## src/rtl/logic_unit_pipe.sv

```systemverilog
// rtl/logic_unit_pipe.sv - registered eight-op bitwise logic unit
// with valid/ready handshakes and a 2-entry output buffer.
module logic_unit_pipe #(
  parameter int WIDTH = 32
) (
  input  logic             clk,
  input  logic             reset,
  input  logic             in_valid,
  output logic             in_ready,
  input  logic [WIDTH-1:0] in_a,
  input  logic [WIDTH-1:0] in_b,
  input  logic [2:0]       in_op,
  output logic             out_valid,
  input  logic             out_ready,
  output logic [WIDTH-1:0] out_y,
  output logic             out_zero
);

  localparam logic [1:0] EMPTY = 2'd0;
  localparam logic [1:0] ONE   = 2'd1;
  localparam logic [1:0] TWO   = 2'd2;

  logic [1:0]       count, count_nxt;
  logic [WIDTH-1:0] res, head_y, tail_y;
  logic             res_z, head_z, tail_z;
  logic             push, pop;

  always_comb begin
    res = '0;
    case (in_op)
      3'b000:  res = ~in_a;
      3'b001:  res = in_a & in_b;
      3'b010:  res = in_a | in_b;
      3'b011:  res = in_a ^ in_b;
      3'b100:  res = ~(in_a | in_b);
      3'b101:  res = ~(in_a & in_b);
      3'b110:  res = ~(in_a ^ in_b);
      default: res = in_a;
    endcase
  end

  assign res_z = (res == '0);
  assign push  = in_valid & in_ready;
  assign pop   = out_valid & out_ready;

  always_ff @(posedge clk or posedge reset) begin
    if (reset) count <= EMPTY;
    else       count <= count_nxt;
  end

  always_comb begin
    count_nxt = count;
    case (count)
      EMPTY:   if (push) count_nxt = ONE;
      ONE:     if (pop && !push) count_nxt = EMPTY;
               else if (push && !pop) count_nxt = TWO;
      TWO:     if (pop) count_nxt = ONE;
      default: count_nxt = EMPTY;
    endcase
  end

  always_comb begin
    out_valid = (count != EMPTY);
  end

  // Registered ready keeps out_ready off the in_ready path.
  always_ff @(posedge clk or posedge reset) begin
    if (reset) in_ready <= 1'b1;
    else       in_ready <= (count_nxt != TWO);
  end

  // Head is zeroed whenever the buffer drains, so an empty unit shows 0.
  always_ff @(posedge clk or posedge reset) begin
    if (reset) begin
      head_y <= '0;
      head_z <= 1'b0;
      tail_y <= '0;
      tail_z <= 1'b0;
    end else if (pop && count == TWO) begin
      head_y <= tail_y;
      head_z <= tail_z;
      tail_y <= '0;
      tail_z <= 1'b0;
    end else if (push && (count == EMPTY || pop)) begin
      head_y <= res;
      head_z <= res_z;
    end else if (push) begin
      tail_y <= res;
      tail_z <= res_z;
    end else if (pop) begin
      head_y <= '0;
      head_z <= 1'b0;
    end
  end

  assign out_y    = head_y;
  assign out_zero = head_z;

endmodule
```

## config.mk

```make
export PLATFORM = asap7
export DESIGN_NAME = logic_unit_pipe
export DESIGN_NICKNAME = d
export VERILOG_FILES = /design/src/rtl/logic_unit_pipe.sv
export SDC_FILE = /design/constraint.sdc
export NUM_CORES = 1
export LEC_CHECK = 0
export ABC_AREA = 1
export BUFFER_PORTS_ARGS = -buffer_cell BUFx2_ASAP7_75t_R
export CAP_MARGIN = 20
export CORE_MARGIN = 1
export CORE_UTILIZATION = 65
export CORNER = BC
export DETAILED_ROUTE_END_ITERATION = 10
export GPL_TIMING_DRIVEN = 0
export MAX_ROUTING_LAYER = M5
export PLACE_DENSITY = 0.9
export REMOVE_ABC_BUFFERS = 1
export SLEW_MARGIN = 25
export SYNTH_ARGS = -nofsm -noshare
export SYNTH_HDL_FRONTEND = slang
export SYNTH_SLANG_ARGS = --single-unit
```

## constraint.sdc

```tcl
# times in ps, capacitances in fF
create_clock -name clk -period 480 [get_ports clk]
set_clock_uncertainty 20 [all_clocks]
set_input_delay 48 -clock clk [delete_from_list [all_inputs] [get_ports clk]]
set_output_delay 48 -clock clk [all_outputs]
set_load 5 [all_outputs]
```

==> run_results.csv, run 1 <==
group,metric,value,unit
clock_tree,cts_setup_buffers,0,
route,firstDrtPassIters,6,
yosys,ys_types,30,
timing,final_hold_viol_count,0,
worst_setup_path,cp-start-kind,"input port",
place,hpwl,1.54,mm
global_routing,gr-total-overflow,0,
place,dp_slack,10.5,ps
route,final_antenna_net_count,0,
yosys,synth_cells,1047,
yosys,avgSynthCellArea,0.112,µm²
yosys,synth_area_leader_cell,"DFFASRHQNx1",
hold_path,hold_path.class,"in2async",
global_routing,grt_pass1_wl,3.41,mm
yosys,ys_ff_latch,69,
clock_tree,cts_tree,"done",
worst_setup_path,r2r_start,"count[1]$_DFF_PP0_",
yosys,seq_area_frac_synth,22.4,%
route,wire_per_inst,1.63,µm
yosys,netlist_area,117,µm²
timing,finalSetupViolCount,0,
timing,worst_slack,54.8,ps
worst_setup_path,required,491,ps
worst_setup_path,arrival,436,ps
yosys,ys.flop_type,"DFFASRHQNx1",
clock_tree,clk_path_buf_depth,2,
worst_setup_path,regToRegEndpoint,"out_y[4]$_DFFE_PP0P_",
layout,nets,1232,
floorplanning,start_util,66.2,%
clock_tree,clk_pin_slew,16,ps
floorplanning,dieArea,237,µm²
route,wl,2.05,mm
worst_setup_path,path_max_fanout,34,
layout,layout_commonest_cell,"NOR2x1",
timing,grt_setup_unrepaired,"no",
timing,worst_pin_slew,188,ps
pwr,leakage,67.9,nW
yosys,synth_area_leaders,"DFFASRHQNx1, NOR2x1, NAND2x1",
layout,design_area,128,µm²
clock_tree,clock_latency,46,ps
layout,n_fill_cell,964,
clock_tree,cts-root-buf,"BUFx4",
timing,period_share,88.6,%
floorplanning,die_x,15.4,µm
place,postPlaceCellArea,126,µm²
place,gp_congestion,0.599,
timing,fin_crit,425,ps
floorplanning,io_pins,106,
clock_tree,cts_max_level,3,
place,io_buffers,105,
clock_tree,clock_sinks,69,
yosys,ys_warn_count,1,
yosys,synthDominantCellAreaShare,22.4,%
global_routing,grt_pass1_vias,7694,
floorplanning,fp.coreArea,176,µm²
worst_setup_path,r2r_cells,6,
layout,syn2layout_area_growth,9.24,%
worst_setup_path,r2r_setup_slack,165,ps
outcome,status,"complete, no violations",
route,vias,8260,
pwr,power_density,9240,nW/µm²
route,drtIter0Drc,194,
worst_setup_path,crit_type,"in2reg",
run,drv_cap,0,
timing,fmax,2.35,GHz
worst_setup_path,worstSetupStartpoint,"in_op[1]",
route,drc,0,
global_routing,grt_start_max_net_pins,52,
layout,n_antenna_cell,0,
pwr,vdd_drop_max,0.00254,V
global_routing,grt_use_total,13.8,%
floorplanning,die_y,15.4,µm
timing,slew_violations,0,
floorplanning,rows,49,
worst_setup_path,endpoint_kind,"flop",
layout,drive_above_1_share,17.6,%
yosys,synthArstFlopShare,100,%
timing,relSlewSlack,41.1,%
clock_tree,cts_buffers,9,
route,viasPerCell,6.54,
layout,most-common-layout-cells,"NOR2x1, NAND2x1, INVx1",
## synth_stat cells (2+ instances only)
cell         instances
XNOR2x2             32
INVx3                2
INVx1              164
BUFx3               13
DFFASRHQNx1         69
AOI22x1              5
BUFx2               54
OAI22x1              2
NAND2x1            196
AO22x1              32
BUFx4f               2
AND2x2               7
NOR2x1             238
AO32x1              31
BUFx6f               6
NAND2x2              4
NOR3x1              59
NOR2x2               7
OA21x2               2
XOR2x2              20
AND4x1              27
AO21x1              34
NAND3x1              4
OAI21x1             12
AND3x1              20
## stage by stage
step	power [mW]	util [%]	hold slack, ps	std cells	TNS (ps)
floorplan	0.868	-	17.8	1039	0
global placement	1.01	70.2	19.1	1242	-6295
detailed placement	1.02	71.2	18.9	1247	0
global route	1.22	72.3	11.0	1263	0
finish	1.18	72.3	10.3	1263	0
CTS	1.18	72.3	10.3	1263	0
## layout make-up
type	count	area, µm²	area share (%)
tie cells	69	3.02	2.37
multi-input cells	734	77.0	60.4
inverters	167	7.42	5.82
well taps	98	2.86	2.24
repair buffers	111	9.30	7.29
flip-flops and latches	69	26.2	20.5
clock buffers	15	1.82	1.43
## timing repair
| action | CTS | global route |
|---|---|---|
| hold buffers | 1 | 0 |
| resized for setup | 0 | 0 |
| hold endpoints to repair | 6 | 0 |
## registers in the layout, summed over array words and instances (netlist names)
signal and count:
count 2, in_ready 1, out_y 32, out_zero 1, tail_y 32, tail_z 1
## worst max-delay path: stages
cell and delay (ps):
BUFx2 52, NAND3x1 116, INVx1 91, OAI21x1 28, NAND2x1 11, NOR2x1 14, NAND2x1 9, NOR2x1 10
NAND2x1 8, NOR2x1 13, NAND3x1 10, AOI21x1 11
## worst max-delay path by stage
| stage | end | cells after the start |
|---|---|---|
| after floorplan | out_zero$_DFFE_PP0P_ | 12 |
| after global placement | out_zero$_DFFE_PP0P_ | 12 |
| after detailed placement | out_zero$_DFFE_PP0P_ | 12 |
| after CTS | out_zero$_DFFE_PP0P_ | 12 |
| after global routing | out_zero$_DFFE_PP0P_ | 12 |
| final | out_zero$_DFFE_PP0P_ | 12 |
## power breakdown
part           switching (mW)  leakage (nW)  internal [mW]
clock network          0.0704          1.46         0.0917
registers              0.0318          7.73          0.350
logic                   0.391          58.8          0.243
## layer usage
metal	GRT usage, %	up-vias	wire length (µm)
M3	22.7	465	1060
M6	-	0	0
M5	3.54	0	91
M2	23.0	4297	694
M7	-	-	0
M4	2.12	85	203
M1	-	3413	-
## kinds of logic (layout without fill, tap and decap cells)
| family | count (synthesis) | after routing | synth area share [%] |
|---|---|---|---|
| compound gates | 119 | 119 | 11.6 |
| xor+xnor | 52 | 52 | 7.14 |
| other cells | 1 | 69 | 0.0374 |
| buf+inv | 243 | 293 | 11.9 |
| simple gates | 563 | 563 | 47.0 |
| flops | 69 | 69 | 22.4 |
Note: power is estimated with default switching activity, not from simulation.
==> run 2, diff against run 1 <==
--- a/config.mk
+++ b/config.mk
@@ -15,6 +15,7 @@
 export GPL_TIMING_DRIVEN = 0
 export MAX_ROUTING_LAYER = M5
 export PLACE_DENSITY = 0.9
+export RECOVER_POWER = 100
 export REMOVE_ABC_BUFFERS = 1
 export SLEW_MARGIN = 25
 export SYNTH_ARGS = -nofsm -noshare
==> run 2 against run 1 <==
Against the previous run:
- fmax shrank 1.3%
- global-route usage unchanged
- clock power is essentially flat
- highest routed layer unchanged
- critical endpoint unchanged
- core utilization fell by 0.29 points
- worst setup slack lost 5.5 ps
- largest power group unchanged
- cell area down 0.40%
==> run_results.csv, run 2 (same netlist as run 1, synthesis figures left out) <==
group,metric,value,unit
clock_tree,cts_max_level,3,
pwr,leakage,67.4,nW
clock_tree,cts-root-buf,"BUFx4",
layout,seqCellArea,26.2,µm²
worst_setup_path,cp-start-kind,"input port",
place,io_buffers,105,
pwr,vdd_drop_max,0.00253,V
route,drtIter0Drc,186,
worst_setup_path,cpLargestDelayFamily,"simple AND/OR/NAND/NOR gates",
layout,n_antenna_cell,0,
route,wl_m2,691,µm
worst_setup_path,required,491,ps
global_routing,gr-total-overflow,0,
run,drv_cap,0,
global_routing,grt_pass1_wl,3.41,mm
layout,drive_above_1_share,17.4,%
worst_setup_path,worst_path_largest_cell_delay,138,ps
timing,finalSetupViolCount,0,
route,viasPerCell,6.52,
timing,fin_crit,431,ps
route,drc,0,
floorplanning,dieArea,237,µm²
worst_setup_path,path_max_fanout,34,
worst_setup_path,cp_slowest_cell,"NAND2x1",
timing,period_share,89.7,%
pwr,power_density,9260,nW/µm²
route,vias,8241,
layout,syn2layout_area_growth,8.80,%
timing,slew_violations,0,
global_routing,grt_use_total,13.8,%
clock_tree,clock_sinks,69,
timing,final_hold_viol_count,0,
timing,worst_pin_slew,276,ps
clock_tree,clock_latency,46,ps
pwr,total_power,1.18,mW
clock_tree,ctsHoldBuffers,1,
clock_tree,cts_buffers,9,
floorplanning,io_pins,106,
timing,grt_setup_unrepaired,"no",
floorplanning,die_y,15.4,µm
timing,relSlewSlack,13.8,%
layout,nets,1232,
outcome,status,"complete, no violations",
route,final_antenna_net_count,0,
global_routing,grt_pass1_vias,7694,
layout,multi_input_area,77.0,µm²
route,wire_per_inst,1.62,µm
global_routing,grt_start_max_net_pins,52,
clock_tree,cts_setup_buffers,0,
layout,utilization,72.0,%
timing,fmax,2.32,GHz
clock_tree,post_cts_resized,0,
clock_tree,cts_tree,"done",
floorplanning,start_util,66.2,%
clock_tree,clk_pin_slew,15,ps
worst_setup_path,arrival,442,ps
route,firstDrtPassIters,6,
hold_path,hold_path.class,"reg2reg",
floorplanning,rows,49,
route,m3_length,1.06,mm
worst_setup_path,endpoint_kind,"flop",
layout,most-common-layout-cells,"NOR2x1, NAND2x1, INVx1",
route,wl,2.05,mm
worst_setup_path,crit_path_frequent_cell,"NOR2x1",
layout,layout_commonest_cell,"NOR2x1",
floorplanning,fp.coreArea,176,µm²
floorplanning,die_x,15.4,µm
clock_tree,clk_path_buf_depth,2,
layout,n_fill_cell,967,
worst_setup_path,cp_cell_sequence,"BUFx2 -> NOR2x2 -> NAND2x1 -> NOR2x1 -> NOR2x1 -> NAND2x1 -> NOR2x1 -> NAND2x1 -> NOR2x1 -> NAND2x1 -> NOR2x1 -> NAND3x1 -> AOI21x1",
route,m4_length,206,µm
worst_setup_path,crit_buf_inv,1,
place,gp_congestion,0.599,
place,hpwl,1.54,mm
worst_setup_path,crit_type,"in2reg",
-- run 2: metal layers --
layer	vias to the layer above	global-route usage, %	part of all wire (%)
M2	4278	23.0	34
M6	0	-	0
M7	-	-	0
M4	88	2.12	10
M3	462	22.7	52
M5	0	3.54	4.4
M1	3413	-	-
-- run 2: layout make-up --
type,count,share of cell area [%]
Inverter,167,5.83
Tie cell,69,2.37
Timing Repair Buffer,111,6.98
Sequential cell,69,20.6
Clock buffer,15,1.43
Multi-Input combinational cell,734,60.6
Tap cell,98,2.25
-- run 2: worst paths after layout --
| check | start | end | slack, ps | cells after the start |
|---|---|---|---|---|
| setup / recovery | in_op[1] | out_zero$_DFFE_PP0P_ | 49 | 13 |
| hold / removal | tail_z$_DFFE_PP0P_ | tail_z$_DFFE_PP0P_ | 20 | 1 |
| setup reg to reg | count[1]$_DFF_PP0_ | out_y[4]$_DFFE_PP0P_ | 162 | 6 |
| hold reg to reg | tail_z$_DFFE_PP0P_ | tail_z$_DFFE_PP0P_ | 20 | 1 |
| max in group asynchronous | reset | in_ready$_DFF_PP1_ | 308 | 4 |
| min in group asynchronous | reset | out_y[11]$_DFFE_PP0P_ | 28 | 3 |
-- run 2: report_power, final --
group	total, mW	internal [mW]	switching, mW
clock network	0.162	0.0917	0.0702
logic	0.634	0.243	0.391
registers	0.382	0.350	0.0319
-- run 2: per-stage QoR --
stage               setup WS, ps  setup TNS (ps)  std cells  hold slack (ps)  cell area [µm²]
finish                      49.2               0       1263             19.8              127
global route                32.0               0       1263             19.9              127
CTS                         57.0               0       1263             10.3              128
detailed placement          10.5               0       1247             18.9              126
global placement            -131           -6295       1242             19.1              124
floorplan                    143               0       1039             17.8              113
